===== config.mk =====
export PLATFORM = asap7
export DESIGN_NAME = multi_transition_counter
export DESIGN_NICKNAME = d
export VERILOG_FILES = /design/src/rtl/transition_counter_pkg.sv /design/src/rtl/edge_counter_channel.sv /design/src/rtl/multi_transition_counter.sv
export SDC_FILE = /design/constraint.sdc
export NUM_CORES = 1
export LEC_CHECK = 0
export BUFFER_PORTS_ARGS = -buffer_cell BUFx2_ASAP7_75t_R
export CORE_AREA = 1.2 1.2 20 20.2
export CORNER = BC
export CTS_BUF_LIST = BUFx16f_ASAP7_75t_R
export CTS_CLUSTER_DIAMETER = 10
export DETAILED_ROUTE_END_ITERATION = 10
export DIE_AREA = 0 0 21.2 21.4
export GPL_TIMING_DRIVEN = 0
export MAX_ROUTING_LAYER = M5
export PLACE_DENSITY = 0.41
export SYNTH_ARGS = -nofsm -noshare
export SYNTH_HDL_FRONTEND = slang
export SYNTH_HIERARCHICAL = 1
export SYNTH_MINIMUM_KEEP_SIZE = 0
export SYNTH_SLANG_ARGS = --single-unit

===== constraint.sdc =====
# times in ps, capacitances in fF
create_clock -name clk -period 220 [get_ports clk]
set_input_delay 11 -clock clk [delete_from_list [all_inputs] [get_ports clk]]
set_output_delay 11 -clock clk [all_outputs]
set_load 1 [all_outputs]

===== src/rtl/transition_counter_pkg.sv =====
// Shared definitions for the multi-channel transition counter:
// edge-mode encodings and the polarity-select helper used by each channel.
package transition_counter_pkg;

  typedef enum logic [1:0] {
    EM_OFF  = 2'b00,
    EM_RISE = 2'b01,
    EM_FALL = 2'b10,
    EM_BOTH = 2'b11
  } edge_mode_e;

  // Bit 0 of the mode enables rising edges, bit 1 enables falling edges.
  function automatic logic edgeHit(input logic [1:0] mode, input logic rise, input logic fall);
    logic riseEn;
    logic fallEn;
    riseEn = ((mode & EM_RISE) == EM_RISE);
    fallEn = ((mode & EM_FALL) == EM_FALL);
    return (riseEn & rise) | (fallEn & fall);
  endfunction

endpackage


===== src/rtl/edge_counter_channel.sv =====
// One monitored channel: input synchroniser, priming, edge detection and a
// WIDTH-bit wrapping or saturating counter with a sticky overflow flag.
module edge_counter_channel
  import transition_counter_pkg::*;
#(
  parameter int WIDTH       = 16,
  parameter int SYNC_STAGES = 2,
  parameter int SATURATE    = 0
) (
  input  logic             clk_i,
  input  logic             reset_i,
  input  logic             in_i,
  input  logic [1:0]       edgeMode_i,
  input  logic             clr_i,
  output logic [WIDTH-1:0] count_o,
  output logic             ovf_o
);

  localparam logic [WIDTH-1:0] COUNT_MAX = '1;
  localparam logic [WIDTH-1:0] COUNT_ONE = WIDTH'(1);

  logic             syncOut;
  logic             syncValid;
  logic             prev_q;
  logic             primed_q;
  logic [WIDTH-1:0] count_q;
  logic [WIDTH-1:0] count_d;
  logic             ovf_q;
  logic             ovf_d;
  logic             rise;
  logic             fall;
  logic             hit;

  if (SYNC_STAGES == 0) begin : gNoSync
    assign syncOut   = in_i;
    assign syncValid = 1'b1;
  end else begin : gSync
    logic [SYNC_STAGES-1:0] syncChain_q;
    logic [SYNC_STAGES-1:0] fill_q;

    // Synchroniser chain plus a matching fill marker; the reset value of the
    // chain does not reflect the pin, so priming waits until the chain has refilled.
    always_ff @(posedge clk_i or posedge reset_i) begin
      if (reset_i) begin
        syncChain_q <= '0;
        fill_q      <= '0;
      end else begin
        syncChain_q[0] <= in_i;
        fill_q[0]      <= 1'b1;
        for (int k = 1; k < SYNC_STAGES; k++) begin
          syncChain_q[k] <= syncChain_q[k-1];
          fill_q[k]      <= fill_q[k-1];
        end
      end
    end

    assign syncOut   = syncChain_q[SYNC_STAGES-1];
    assign syncValid = fill_q[SYNC_STAGES-1];
  end

  // Edge detection and next count; clear beats a simultaneous hit.
  always_comb begin
    rise    = syncOut & ~prev_q;
    fall    = ~syncOut & prev_q;
    hit     = primed_q & edgeHit(edgeMode_i, rise, fall);
    count_d = count_q;
    ovf_d   = ovf_q;
    if (clr_i) begin
      count_d = '0;
      ovf_d   = 1'b0;
    end else if (hit) begin
      if (count_q == COUNT_MAX) begin
        ovf_d   = 1'b1;
        count_d = (SATURATE != 0) ? COUNT_MAX : '0;
      end else begin
        count_d = count_q + COUNT_ONE;
      end
    end
  end

  // Prime on the first valid synchronised sample, then track prev every cycle.
  always_ff @(posedge clk_i or posedge reset_i) begin
    if (reset_i) begin
      prev_q   <= 1'b0;
      primed_q <= 1'b0;
      count_q  <= '0;
      ovf_q    <= 1'b0;
    end else begin
      if (syncValid) begin
        prev_q   <= syncOut;
        primed_q <= 1'b1;
      end
      count_q <= count_d;
      ovf_q   <= ovf_d;
    end
  end

  assign count_o = count_q;
  assign ovf_o   = ovf_q;

endmodule


===== src/rtl/multi_transition_counter.sv =====
// N-channel transition counter: one edge_counter_channel per input, a
// registered read port selected by rd_sel, and a registered overflow summary.
module multi_transition_counter
  import transition_counter_pkg::*;
#(
  parameter int N_CH        = 4,
  parameter int WIDTH       = 16,
  parameter int SYNC_STAGES = 2,
  parameter int SATURATE    = 0,
  localparam int SEL_W      = (N_CH > 1) ? $clog2(N_CH) : 1
) (
  input  logic             clk,
  input  logic             reset,
  input  logic [N_CH-1:0]  in,
  input  logic [1:0]       edge_mode,
  input  logic [N_CH-1:0]  clr,
  input  logic [SEL_W-1:0] rd_sel,
  output logic [WIDTH-1:0] rd_data,
  output logic             rd_ovf,
  output logic             ovf_any
);

  logic [WIDTH-1:0] chCount [N_CH];
  logic [N_CH-1:0]  chOvf;
  logic [WIDTH-1:0] rdData_d;
  logic [WIDTH-1:0] rdData_q;
  logic             rdOvf_d;
  logic             rdOvf_q;
  logic             ovfAny_q;
  logic [31:0]      selExt;

  for (genvar i = 0; i < N_CH; i++) begin : gChan
    edge_counter_channel #(
      .WIDTH      (WIDTH),
      .SYNC_STAGES(SYNC_STAGES),
      .SATURATE   (SATURATE)
    ) uChan (
      .clk_i     (clk),
      .reset_i   (reset),
      .in_i      (in[i]),
      .edgeMode_i(edge_mode),
      .clr_i     (clr[i]),
      .count_o   (chCount[i]),
      .ovf_o     (chOvf[i])
    );
  end

  assign selExt = {{(32-SEL_W){1'b0}}, rd_sel};

  // Read mux; a select beyond the last channel reads as zero.
  always_comb begin
    rdData_d = '0;
    rdOvf_d  = 1'b0;
    for (int i = 0; i < N_CH; i++) begin
      if (selExt == 32'(i)) begin
        rdData_d = chCount[i];
        rdOvf_d  = chOvf[i];
      end
    end
  end

  // Registered read port and overflow summary.
  always_ff @(posedge clk or posedge reset) begin
    if (reset) begin
      rdData_q <= '0;
      rdOvf_q  <= 1'b0;
      ovfAny_q <= 1'b0;
    end else begin
      rdData_q <= rdData_d;
      rdOvf_q  <= rdOvf_d;
      ovfAny_q <= |chOvf;
    end
  end

  assign rd_data = rdData_q;
  assign rd_ovf  = rdOvf_q;
  assign ovf_any = ovfAny_q;

endmodule


Word-level counts from Yosys, hierarchy flattened

Cells that the tools add are included.
W data, S select, Z words.

Flip-flop bits (word level): 110
Latch bits: 0
RAM bits: 0
ROM bits: 0
Bits of input ports: 14
Output and inout bits: 18
Word-level logic and storage cells: 116
Memories: 0

Add/subtract/negate cells: 4
Multiply operators: 0
Div/mod/pow operators: 0
Magnitude comparators: 0
Equal/unequal tests: 7
Shifts and indexed selects: 0
Mux-type cells: 32
Bitwise operators: 32
Reductions and logical operators: 14

Operator list:

| operator                | count |
|---|---|
| $mux W16                | 16 |
| $add A16 B1 Y16 const B | 4 |
| $eq A16 B16 Y1 const B  | 4 |
| $logic_not A32 Y1       | 1 |
| $and A1 B1 Y1           | 20 |
| $mux W1                 | 16 |
| $reduce_bool A2 Y1      | 8 |
| $not A1 Y1              | 8 |
| $reduce_and A2 Y1       | 4 |
| $eq A2 B2 Y1 const B    | 2 |
| $or A1 B1 Y1            | 4 |
| $reduce_or A4 Y1        | 1 |
| $eq A2 B1 Y1 const B    | 1 |

Longest topological paths before layout

Gate-level depths: netlist of the first run.

Word-level depth: 7
Gate-level depth with buffers: 6
Gate-level depth less buffers: 5

Cells and area by module

The synthesis of the first run kept the hierarchy.

Modules (own cells, without submodules):

| module                   | instances | cells each | area each (µm²) | seq. area each (µm²) |
|---|---|---|---|---|
| edge_counter_channel     | 4         | 114        | 16.592          | 8.719 |
| multi_transition_counter | 1         | 169        | 20.339          | 6.823 |

Least setup slack after synthesis of the first run

No wires, ideal clock.

Path kind: reg-to-reg
From: reg gChan[0].uChan.count_q[4]
To: reg gChan[0].uChan.ovf_q
Library setup time: 15.0 ps
Arrival time: 171.1 ps
Required time: 205.0 ps
Path slack: 33.8 ps
Cell stages (with the launch flop): 7
Buffers on the path: 1
Period minus slack after synthesis: 186.2 ps
Cell sequence: DFFASRHQNx1 -> OR3x2 -> OR3x1 -> AO21x1 -> BUFx6f -> OR3x1 -> AOI21x1

Word-level cells in the longest chain between the ends: 3

Ends and longest elaborated chain:

| element                             | RTL line                   | RTL |
|---|---|---|
| from (decl)                         | edge_counter_channel.sv:26 | `logic [WIDTH-1:0] count_q;` |
| from (signal assigned)              | edge_counter_channel.sv:93 | `count_q <= count_d;` |
| $eq A16 B16 Y1                      | edge_counter_channel.sv:72 | `if (count_q == COUNT_MAX) begin` |
| $reduce_bool A2 Y1 (no source line) | --                         |  |
| $reduce_and A2 Y1 (no source line)  | --                         |  |
| to (signal assigned)                | edge_counter_channel.sv:94 | `ovf_q <= ovf_d;` |
| to (decl)                           | edge_counter_channel.sv:28 | `logic ovf_q;` |

No other way between the ends.
A chain may end at the register's enable or synchronous reset.

Worst setup path in the final report of the first run

From: reg gChan[3].uChan.count_q[4]
To: reg gChan[3].uChan.ovf_q

Word-level cells in the longest chain between the ends: 3

Ends and longest elaborated chain:

| element                             | RTL line |
|---|---|
| from (decl)                         | edge_counter_channel.sv:26 |
| from (signal assigned)              | edge_counter_channel.sv:93 |
| $eq A16 B16 Y1                      | edge_counter_channel.sv:72 |
| $reduce_bool A2 Y1 (no source line) | -- |
| $reduce_and A2 Y1 (no source line)  | -- |
| to (signal assigned)                | edge_counter_channel.sv:94 |
| to (decl)                           | edge_counter_channel.sv:28 |

No other way between the ends.

==> impl_table.tex, run 1 <==
\begin{tabular}{lr}
\hline
Metric & Value \\
\hline
\multicolumn{2}{l}{\textbf{Clock network}} \\
CTS Sinks & 110 \\
Number of buffers on the longest clock path & 2 \\
Worst skew pair latency & around 42 ps \\
Clock-pin transition on the worst setup and hold timing paths & 11 ps \\
Number of buffers created by CTS & 9 \\
Count of H-tree levels built during CTS & 3 \\
Clock Tree Root & BUFx16f \\
Clock tree from TritonCTS & built \\
Number of resized instances in the post-cts repair step & 0 \\
\multicolumn{2}{l}{\textbf{Synthesis}} \\
Netlist area before placement & between 80 and 90 um2 \\
Share of synthesized area occupied by flip-flops and latches & 48.09\% \\
Area contributors post-synth & DFFASRHQNx1, INVx1, OA211x2 \\
Fraction of synthesized cell area taken by the top area cell type & 48.09\% \\
Dominant cell by count in the synthesized netlist & INVx1 \\
Cell accounting for the most synthesized area & DFFASRHQNx1 \\
Count of mapped cells out of synthesis & 625 \\
Count of yosys warnings during synthesis & 36 \\
Avg Inst Size Synth & 0.1387 um2 \\
Share of async-settable or async-resettable flops after synthesis & 100.0\% \\
Number of different library cells in the post-synthesis netlist & 26 \\
Number of storage elements in the synthesis netlist & between 100 and 150 \\
Leading post-synthesis cells by instance count & INVx1, DFFASRHQNx1, NAND2x1 \\
Most used DFF post-synth & DFFASRHQNx1 \\
\multicolumn{2}{l}{\textbf{Worst setup path}} \\
Logic depth of the worst register-to-register path & 7 \\
Delay of the slowest cell on the worst path & 53 ps \\
Worst reg2reg path endpoint & gChan[3].uChan/ovf\_o \\
Launch instance of the worst register-to-register path & gChan[3].uChan/count\_o[4] \\
Cell-by-cell trace of the critical path & OR3x2, OR3x1, AO21x1, BUFx6f, OR3x1, AOI21x1, BUFx2 \\
Crit path required time & 244 ps \\
Critical path fanouts, max & 7 \\
Internal reg-to-reg setup slack & approximately 9 ps \\
Critical setup path kind & flip-flop to flip-flop \\
Arrival time worst endpoint & 236 ps \\
Crit-path most repeated cell & OR3x1 \\
Standard cell with the maximum stage delay on the critical path & DFFASRHQNx1 \\
Crit end category & flip-flop \\
Startpoint Class & flip-flop \\
\multicolumn{2}{l}{\textbf{Final layout}} \\
Area of all placed cells without fillers & 102.7 um2 \\
Number of fillers in the final layout & 1697 \\
Fraction of final layout cells with drive strength greater than 1 & 29.14\% \\
Area overhead of the layout relative to synthesis & 18.45\% \\
Net total in the final layout & 813 \\
Antenna cell count & 0 \\
Count of placed standard cells in the final layout, fillers left out & approximately 940 \\
\multicolumn{2}{l}{\textbf{Route}} \\
Detail Route M4 WL & 80 um \\
Routed via count & 5576 \\
Per-cell routed wire length & 1.945 um \\
DRT M2 WL & 870 um \\
Pre-antenna DRT Iters & 4 \\
Post-Route WL & 1.830 mm \\
Violation count after the first detailed-routing iteration & 75 \\
Average via count per standard cell & roughly 6 \\
DR WL M3 & 850 um \\
Number of nets still failing antenna checks after routing & 0 \\
Count of unresolved DRC violations after routing & 0 \\
\multicolumn{2}{l}{\textbf{Global routing}} \\
All-Layer GR Usage & 6.601\% \\
Congestion Overflow GR & 0 \\
Wire length of the first global-routing pass & 2.846 mm \\
Via count of the first global-routing pass & 5098 \\
Maximum number of pins on one net before global-route repair & 24 \\
\multicolumn{2}{l}{\textbf{Floorplan}} \\
Number of rows in the core area & a little under 70 \\
Vertical die dimension & 21.40 um \\
Die area & 453.7 um2 \\
Total I/O pin count & 32 \\
Die width & 21.20 um \\
Initial Utilization & about a quarter \\
Core area & about 350 um2 \\
\multicolumn{2}{l}{\textbf{STA}} \\
Worst slack on hold paths & 4.081 ps \\
Unrepaired setup endpoints after global routing & false \\
Period Utilization, post-route & a little over nine tenths \\
Total negative slack for setup checks & 0 ps \\
Worst clock skew on the final layout & 5.423 ps \\
Max transition margin & 49.41\% \\
Final setup violation count & 0 \\
FMAX & 4735 MHz \\
Worst setup slack after layout & 8.805 ps \\
Pins over their slew limit & 0 \\
Min Tclk post-route & 211.2 ps \\
Actual slew at the worst max-slew pin & 161.9 ps \\
Final hold vios & 0 \\
\multicolumn{2}{l}{\textbf{Min path}} \\
Class of the tightest hold or removal check & input port to flip-flop \\
Hold Path Depth & 4 \\
Origin of the worst min-delay path & clr[1] \\
Hold-critical path endpoint & gChan[1].uChan/ovf\_o \\
\multicolumn{2}{l}{\textbf{Placement}} \\
Final GP Congestion & 0.5626 \\
Cell area reported after detailed placement & 97.69 um2 \\
Pre-CTS setup slack & approximately 25 ps \\
Count of buffers inserted at the top-level ports & 30 \\
Cell count after placement & 902 \\
Half-perimeter wire length of the detailed placement result & 1.371 mm \\
\multicolumn{2}{l}{\textbf{Pwr}} \\
Power share of the combinational group & 12.8\% \\
Peak ir drop on the vdd network & 6267 uV \\
Power density cells & 13280 nW/um2 \\
Switching Share & 30.37\% \\
Part of the power in the clock network & 49.7\% \\
Sequential share of power & 37.5\% \\
Internal power summed over all cells & 949.4 uW \\
Net switching power & 414.2 uW \\
Leakage power of the design & 0.04982 uW \\
\multicolumn{2}{l}{\textbf{Outcome}} \\
Run status & complete, no violations \\
\multicolumn{2}{l}{\textbf{Run}} \\
Max-cap check violation count & 0 \\
\hline
\end{tabular}
registers in the layout (all words and copies together) (netlist names):
signal                         flops
gChan.uChan/gSync.fill_q           8
gChan.uChan/gSync.syncChain_q      8
rd_ovf                             1
ovf_any                            1
gChan.uChan/prev_q                 4
gChan.uChan/primed_q               4
gChan.uChan/count_o               64
gChan.uChan/ovf_o                  4
rd_data                           16
timing repair:
action / 4_1_cts / 5_1_grt
hold buffers: 24 / 0
setup buffers: 0 / 0
endpoints found under the hold margin: 12 / 0
area by class of cell:
| class | count | area [um2] | area share (%) |
|---|---|---|---|
| Sequential cell | 110 | 41.70 | 40.60 |
| Multi-Input combinational cell | 334 | 35.30 | 34.37 |
| Inverter | 154 | 6.765 | 6.587 |
| Tie cell | 114 | 4.986 | 4.855 |
| Tap cell | 138 | 4.024 | 3.918 |
| Timing Repair Buffer | 54 | 3.937 | 3.833 |
| Clock buffer | 9 | 2.887 | 2.811 |
| Buffer | 22 | 2.726 | 2.655 |
| Clock inverter | 6 | 0.3791 | 0.3691 |
worst max-delay path by stage:
stage / from / endpoint / slack, ps / cells after the start
final: gChan[3].uChan/count_o[4] / gChan[3].uChan/ovf_o / 9 / 7
after global routing: gChan[2].uChan/count_o[5] / gChan[2].uChan/ovf_o / 0.9 / 7
after CTS: gChan[3].uChan/count_o[5] / gChan[3].uChan/ovf_o / 7 / 7
after detailed placement: gChan[0].uChan/count_o[5] / gChan[0].uChan/ovf_o / 25 / 6
after global placement: gChan[3].uChan/count_o[5] / gChan[3].uChan/ovf_o / 25 / 6
after floorplan: gChan[0].uChan/count_o[4] / gChan[0].uChan/ovf_o / 34 / 6
logic make-up (layout without fill, tap and decap cells):
group / count (synthesis) / count (layout) / synth area share, %
buffers and inverters: 176 / 245 / 10.95
and+or+nand+nor: 200 / 200 / 22.01
AOI/OAI and AO/OA: 110 / 110 / 14.19
other: 5 / 114 / 0.2522
xor gates and xnor gates: 24 / 24 / 4.506
DFF: 110 / 110 / 48.09
worst max-delay path, delay by kind of cell, from the launching register on:
family | cells | cell delay (ps)
flip-flops | 1 | 53
AO/OA/AOI/OAI | 2 | 28
buffers and inverters | 2 | 29
AND/OR/NAND/NOR | 3 | 84
metrics by stage:
stage | power, uW | util, %
floorplan | 652.8 | -
global placement | 689.4 | 27.98
detailed placement | 689.4 | 27.98
CTS | 1383 | 29.42
global route | 1414 | 29.42
finish | 1364 | 29.42
layer usage:
layer  vias up  GRT usage (%)  share of wire (%)
M3         153          9.466                 46
M5           0          1.171                1.5
M4          21          1.327                4.4
M2        3205          12.87                 48
M7           -              -                  0
M6           0              -                  0
M1        2197              -                  -
power by group through the flow:
stage / registers [uW] / clock network, uW / logic (uW)
floorplan: 519 / 0 / 134
global placement: 521 / 0 / 168
detailed placement: 521 / 0 / 168
CTS: 511 / 694 / 177
global route: 511 / 717 / 186
finish: 511 / 678 / 174
cell usage in the layout (no fill, tap or decap), drive strengths merged:
| cell type | instances |
|---|---|
| OR4 | 21 |
| AOI211 | 4 |
| OR2 | 16 |
| AOI21 | 4 |
| DFFASRHQN | 110 |
| OR3 | 40 |
| NAND2 | 46 |
| AND3 | 36 |
| AND2 | 24 |
| TIEHI | 114 |
| BUF | 85 |
| OA21 | 4 |
| OA211 | 42 |
| AO21 | 24 |
| OAI21 | 32 |
| INV | 160 |
| XNOR2 | 24 |
| NOR2 | 17 |
Note: power is estimated with default switching activity, not from simulation.
==> inputs of run 2 (changes only) <==
- ABC_AREA: default -> 1
- CORE_AREA: 1.2 1.2 20 20.2 -> 1.2 1.2 22.5 22.7
- DIE_AREA: 0 0 21.2 21.4 -> 0 0 23.7 23.9
==> impl_table.tex, run 2 <==
\begin{tabular}{lr}
\hline
Metric & Value \\
\hline
\multicolumn{2}{l}{\textbf{Outcome}} \\
Run status & complete, no violations \\
\multicolumn{2}{l}{\textbf{Synthesis}} \\
Number of storage elements in the synthesis netlist & 110 \\
Fraction of synthesized cell area taken by the top area cell type & 37.11\% \\
Share of synthesized area occupied by flip-flops and latches & 37.11\% \\
Cell accounting for the most synthesized area & DFFASRHQNx1 \\
Count of mapped cells out of synthesis & 871 \\
Most used DFF post-synth & DFFASRHQNx1 \\
Leading post-synthesis cells by instance count & NOR2x1, INVx1, DFFASRHQNx1 \\
Dominant cell by count in the synthesized netlist & NOR2x1 \\
Count of yosys warnings during synthesis & 36 \\
Share of async-settable or async-resettable flops after synthesis & 100.0\% \\
Netlist area before placement & about 110 um2 \\
Area contributors post-synth & DFFASRHQNx1, NOR2x1, NAND2x1 \\
Number of different library cells in the post-synthesis netlist & 28 \\
Avg Inst Size Synth & 0.1290 um2 \\
\multicolumn{2}{l}{\textbf{Worst setup path}} \\
Largest delay share family, worst path & simple AND/OR/NAND/NOR gates \\
Launch instance of the worst register-to-register path & gChan[1].uChan/gSync.syncChain\_q[1] \\
Internal reg-to-reg setup slack & 32 ps \\
Critical setup path kind & flip-flop to flip-flop \\
Crit path required time & 248 ps \\
Startpoint Class & flip-flop \\
Crit-path most repeated cell & NAND2x2 \\
Buffering stage count on the worst path with inverters included & 0 \\
Arrival time worst endpoint & between 200 and 250 ps \\
Delay of the slowest cell on the worst path & 58 ps \\
Crit end category & flip-flop \\
Cell-by-cell trace of the critical path & NAND2x1, AOI21x1, NAND2x2, NOR2x2, NAND2x2, AND3x2 \\
Logic depth of the worst register-to-register path & 6 \\
Critical path fanouts, max & 6 \\
Worst reg2reg path endpoint & gChan[1].uChan/count\_o[6] \\
Total number of cells along the worst setup path & 6 \\
Standard cell with the maximum stage delay on the critical path & DFFASRHQNx1 \\
\multicolumn{2}{l}{\textbf{Route}} \\
Routed via count & around 6900 \\
Count of unresolved DRC violations after routing & 0 \\
Violation count after the first detailed-routing iteration & between 100 and 150 \\
Number of nets still failing antenna checks after routing & 0 \\
Pre-antenna DRT Iters & 3 \\
Average via count per standard cell & 5.744 \\
Post-Route WL & 2.364 mm \\
Per-cell routed wire length & 1.967 um \\
\multicolumn{2}{l}{\textbf{Placement}} \\
Count of buffers inserted at the top-level ports & 25 \\
Final GP Congestion & 0.5828 \\
Half-perimeter wire length of the detailed placement result & 1.865 mm \\
\multicolumn{2}{l}{\textbf{Floorplan}} \\
Die width & 23.70 um \\
Number of rows in the core area & 79 \\
Core area & $\sim$450 um2 \\
Die area & 566.4 um2 \\
Vertical die dimension & between 20 and 25 um \\
Total I/O pin count & 32 \\
Initial Utilization & approximately 25\% \\
\multicolumn{2}{l}{\textbf{STA}} \\
Unrepaired setup endpoints after global routing & false \\
Max transition margin & 51.47\% \\
FMAX & 5311 MHz \\
Pins over their slew limit & 0 \\
Min Tclk post-route & 188.3 ps \\
Final hold vios & 0 \\
Actual slew at the worst max-slew pin & about 160 ps \\
Worst clock skew on the final layout & 4.286 ps \\
Period Utilization, post-route & 85.58\% \\
Total negative slack for setup checks & 0 ps \\
Final setup violation count & 0 \\
\multicolumn{2}{l}{\textbf{Global routing}} \\
Maximum number of pins on one net before global-route repair & 24 \\
Wire length of the first global-routing pass & around 3.7 mm \\
All-Layer GR Usage & 6.926\% \\
Via count of the first global-routing pass & 6601 \\
Congestion Overflow GR & 0 \\
\multicolumn{2}{l}{\textbf{Clock network}} \\
Setup Buffers After CTS & 0 \\
Number of buffers created by CTS & 9 \\
CTS Sinks & 110 \\
Total of hold buffers inserted after clock tree synthesis & 23 \\
Number of buffers on the longest clock path & 2 \\
Count of H-tree levels built during CTS & 3 \\
Clock tree from TritonCTS & built \\
Number of resized instances in the post-cts repair step & 0 \\
Clock-pin transition on the worst setup and hold timing paths & 13 ps \\
Clock Tree Root & BUFx16f \\
Worst skew pair latency & 43 ps \\
\multicolumn{2}{l}{\textbf{Final layout}} \\
Most common cell after layout, fill and taps aside & NOR2x1 \\
Antenna cell count & 0 \\
Commonest non-fill, non-tap cells in the layout & NOR2x1, INVx1, TIEHIx1, DFFASRHQNx1, NAND2x1 \\
Area overhead of the layout relative to synthesis & 14.79\% \\
Number of flip-flops in the largest register & 64 \\
Net total in the final layout & 1053 \\
Fraction of final layout cells with drive strength greater than 1 & 19.54\% \\
Number of fillers in the final layout & 2200 \\
\multicolumn{2}{l}{\textbf{Pwr}} \\
Total chip power & 1409 uW \\
Power density cells & $\sim$11000 nW/um2 \\
Leakage power of the design & 0.05960 uW \\
Peak ir drop on the vdd network & 6213 uV \\
\multicolumn{2}{l}{\textbf{Min path}} \\
Origin of the worst min-delay path & clr[2] \\
Class of the tightest hold or removal check & input port to flip-flop \\
Hold Path Depth & 3 \\
Hold-critical path endpoint & gChan[2].uChan/count\_o[5] \\
\multicolumn{2}{l}{\textbf{Run}} \\
Max-cap check violation count & 0 \\
\hline
\end{tabular}
[run 2: layer usage]
metal	share of wire, %	track usage, %	routed length, um	vias to the layer above
M4	2.6	1.443	61	33
M1	-	-	-	2835
M7	0	-	0	-
M3	49	10.75	1167	98
M6	0	-	0	0
M5	1.9	1.066	44	0
M2	46	12.61	1090	3938
[run 2: cell families (layout without fill, tap and decap cells)]
| kind of cell | Yosys count | count (layout) | synth area share [%] |
|---|---|---|---|
| AND/OR/NAND/NOR | 458 | 458 | 43.32 |
| buffers and inverters | 198 | 262 | 9.045 |
| flip-flops | 110 | 110 | 37.11 |
| other | 5 | 114 | 0.1947 |
| AO/OA/AOI/OAI | 92 | 92 | 9.188 |
| XOR/XNOR | 8 | 8 | 1.142 |
[run 2: report_power, final]
| group | internal, uW | leakage [uW] | switching (uW) |
|---|---|---|---|
| Combinational | 50.1 | 0.0447 | 141 |
| Clock | 394 | 0.00344 | 334 |
| Sequential | 474 | 0.0115 | 16.4 |
[run 2: area by class of cell]
cell class	count	area [um2]	share of cell area, %
tie cells	114	4.986	3.866
clock buffers	9	2.887	2.238
well taps	158	4.607	3.572
multi-input cells	558	60.27	46.73
flip-flops and latches	110	41.70	32.33
repair buffers	48	3.499	2.713
clock inverters	7	0.8602	0.6670
plain buffers	18	1.866	1.447
inverters	180	8.296	6.432
[run 2: stage by stage]
step	utilization (%)	setup WS [ps]	hold slack [ps]	std cells	area [um2]
finish	28.49	31.72	3.417	1202	129.0
global route	28.49	25.23	2.268	1202	129.0
CTS	28.49	28.19	0.2705	1202	129.0
detailed placement	27.29	34.69	12.22	1163	123.6
global placement	27.29	34.22	12.30	1163	123.6
floorplan	-	46.05	1.028	980	117.1
[run 2: tightest hold or removal path, cell delays in order]
cell,delay (ps)
BUFx2,10
BUFx2,22
AOI211x1,10
[run 2: worst max path at each step]
stage | startpoint | slack (ps) | to
6_report | gChan[1].uChan/gSync.syncChain_q[1] | 32 | gChan[1].uChan/count_o[6]
5_1_grt | gChan[3].uChan/gSync.syncChain_q[1] | 25 | gChan[3].uChan/count_o[6]
4_1_cts | gChan[2].uChan/gSync.syncChain_q[1] | 28 | gChan[2].uChan/count_o[6]
3_5_place_dp | gChan[1].uChan/gSync.syncChain_q[1] | 35 | gChan[1].uChan/count_o[6]
3_3_place_gp | gChan[1].uChan/gSync.syncChain_q[1] | 34 | gChan[1].uChan/count_o[6]
2_1_floorplan | gChan[0].uChan/gSync.syncChain_q[1] | 46 | gChan[0].uChan/count_o[6]
==> inputs of run 3 (changes only) <==
- CORE_AREA: 1.2 1.2 22.5 22.7 -> 1.2 1.2 25.8 19.9
- DIE_AREA: 0 0 23.7 23.9 -> 0 0 27 21.1
==> impl_table.tex, run 3 (same netlist as run 2, synthesis figures left out) <==
\begin{tabular}{lr}
\hline
Metric & Value \\
\hline
\multicolumn{2}{l}{\textbf{Worst setup path}} \\
Standard cell with the maximum stage delay on the critical path & DFFASRHQNx1 \\
Crit end category & flip-flop \\
Buffering stage count on the worst path with inverters included & 0 \\
Critical setup path kind & flip-flop to flip-flop \\
Crit path required time & between 200 and 250 ps \\
Crit-path most repeated cell & NAND2x2 \\
Startpoint Class & flip-flop \\
Critical path fanouts, max & 6 \\
Delay of the slowest cell on the worst path & between 50 and 60 ps \\
Largest delay share family, worst path & simple AND/OR/NAND/NOR gates \\
Arrival time worst endpoint & about 220 ps \\
Cell-by-cell trace of the critical path & NAND2x1, AOI21x1, NAND2x2, NOR2x2, NAND2x2, AND3x2 \\
\multicolumn{2}{l}{\textbf{Pwr}} \\
Peak ir drop on the vdd network & 5567 uV \\
Switching Share & between 30\% and 40\% \\
Sequential share of power & between 30\% and 40\% \\
Net switching power & 494.2 uW \\
Part of the power in the clock network & 51.7\% \\
Leakage power of the design & 0.05969 uW \\
Internal power summed over all cells & just over 900 uW \\
Power density cells & 10980 nW/um2 \\
Power share of the combinational group & 13.6\% \\
\multicolumn{2}{l}{\textbf{Route}} \\
Count of unresolved DRC violations after routing & 0 \\
Number of nets still failing antenna checks after routing & 0 \\
Routed via count & 7013 \\
Post-Route WL & 2.372 mm \\
Violation count after the first detailed-routing iteration & 113 \\
Average via count per standard cell & 5.933 \\
Pre-antenna DRT Iters & 4 \\
Per-cell routed wire length & 2.007 um \\
\multicolumn{2}{l}{\textbf{STA}} \\
Total negative slack for setup checks & 0 ps \\
Pins over their slew limit & 0 \\
Max transition margin & roughly 47\% \\
FMAX & 5208 MHz \\
Final hold vios & 0 \\
Actual slew at the worst max-slew pin & 170.8 ps \\
Unrepaired setup endpoints after global routing & false \\
Period Utilization, post-route & 87.27\% \\
Worst clock skew on the final layout & 4.448 ps \\
Final setup violation count & 0 \\
Min Tclk post-route & roughly 190 ps \\
\multicolumn{2}{l}{\textbf{Global routing}} \\
All-Layer GR Usage & 6.737\% \\
Maximum number of pins on one net before global-route repair & 24 \\
Wire length of the first global-routing pass & 3.634 mm \\
Congestion Overflow GR & 0 \\
Via count of the first global-routing pass & 6423 \\
\multicolumn{2}{l}{\textbf{Floorplan}} \\
Number of rows in the core area & 68 \\
Core area & 450.1 um2 \\
Initial Utilization & between 20\% and 30\% \\
Die area & about 570 um2 \\
Vertical die dimension & roughly 21 um \\
Total I/O pin count & 32 \\
Die width & 27 um \\
\multicolumn{2}{l}{\textbf{Placement}} \\
Final GP Congestion & 0.5906 \\
Half-perimeter wire length of the detailed placement result & 1.877 mm \\
Count of buffers inserted at the top-level ports & 25 \\
Cell area reported after detailed placement & around 120 um2 \\
\multicolumn{2}{l}{\textbf{Clock network}} \\
Clock tree from TritonCTS & built \\
Setup Buffers After CTS & 0 \\
CTS Sinks & 110 \\
Number of resized instances in the post-cts repair step & 0 \\
Number of buffers created by CTS & 9 \\
Worst skew pair latency & 43 ps \\
Count of H-tree levels built during CTS & 3 \\
Clock-pin transition on the worst setup and hold timing paths & $\sim$12 ps \\
Clock Tree Root & BUFx16f \\
Total of hold buffers inserted after clock tree synthesis & 25 \\
Number of buffers on the longest clock path & 2 \\
\multicolumn{2}{l}{\textbf{Final layout}} \\
Number of flip-flops in the largest register & 64 \\
Most common cell after layout, fill and taps aside & NOR2x1 \\
Net total in the final layout & 1055 \\
Area of all placed cells without fillers & 128.7 um2 \\
Number of fillers in the final layout & 2190 \\
Antenna cell count & 0 \\
Area overhead of the layout relative to synthesis & 14.55\% \\
Commonest non-fill, non-tap cells in the layout & NOR2x1, INVx1, TIEHIx1, DFFASRHQNx1, NAND2x1 \\
Fraction of final layout cells with drive strength greater than 1 & $\sim$20\% \\
\multicolumn{2}{l}{\textbf{Run}} \\
Max-cap check violation count & 0 \\
\multicolumn{2}{l}{\textbf{Min path}} \\
Class of the tightest hold or removal check & input port to flip-flop \\
\multicolumn{2}{l}{\textbf{Outcome}} \\
Run status & complete, no violations \\
\hline
\end{tabular}
==> run 3: changes by cell type in the layout (fill, tap and decap cells not counted) <==
cell / previous run / this run
INVx5: 4 / 2
CKINVDCx6p67: 0 / 1
BUFx2: 60 / 62
INVx3: 6 / 7
==> run 3: worst paths after layout <==
path / start / to / slack [ps] / depth (start not counted)
worst max-delay path: gChan[1].uChan/gSync.syncChain_q[1] / gChan[1].uChan/count_o[6] / 28 / 6
worst min-delay path: clr[1] / gChan[1].uChan/count_o[1] / 3 / 3
worst max register to register: gChan[1].uChan/gSync.syncChain_q[1] / gChan[1].uChan/count_o[6] / 28 / 6
worst min register to register: gChan[1].uChan/gSync.fill_q[0] / gChan[1].uChan/gSync.fill_q[1] / 30 / 1
max in group asynchronous: reset / gChan[1].uChan/count_o[11] / 167 / 2
min in group asynchronous: reset / rd_data[3] / 7 / 2
==> run 3: layout make-up <==
class	count	area, um2	share of cell area (%)
multi-input combinational	558	60.27	46.83
buffer	18	1.866	1.450
clock buffer	9	2.887	2.243
clock inverter	7	1.079	0.8383
sequential	110	41.70	32.40
tap	136	3.966	3.081
inverter	180	8.296	6.446
timing repair buffer	50	3.645	2.832
tie	114	4.986	3.874
==> run 3: per-layer routing <==
layer	track usage (%)	wire (um)	vias to the layer above
M1	-	-	2840
M2	15.13	1320	3986
M3	8.139	925	156
M4	1.439	94	31
M5	0.9261	31	0
M6	-	0	0
M7	-	0	-
==> run 3: power by group through the flow <==
| stage | Combinational, uW | Sequential (uW) | Clock (uW) |
|---|---|---|---|
| 2_1_floorplan | 156 | 500 | 0 |
| 3_3_place_gp | 185 | 501 | 0 |
| 3_5_place_dp | 186 | 501 | 0 |
| 4_1_cts | 195 | 491 | 748 |
| 5_1_grt | 206 | 491 | 774 |
| 6_report | 193 | 490 | 730 |
==> run 3: metrics by stage <==
step / instances / total power, uW / worst slack, ps / hold slack [ps] / utilization, %
after floorplan: 980 / 655.7 / 46.05 / 1.028 / -
after global placement: 1141 / 685.9 / 32.22 / 12.10 / 27.31
after detailed placement: 1141 / 686.6 / 31.85 / 12.14 / 27.31
after CTS: 1182 / 1434 / 28.53 / 0.1563 / 28.59
after global routing: 1182 / 1471 / 19.22 / 1.851 / 28.59
final: 1182 / 1413 / 28.01 / 3.221 / 28.59
==> run 3: worst reg2reg max path: cells and delay by family (launching register included) <==
kind	cells	stage delay (ps)
flops	1	59
simple gates	5	101
compound gates	1	18
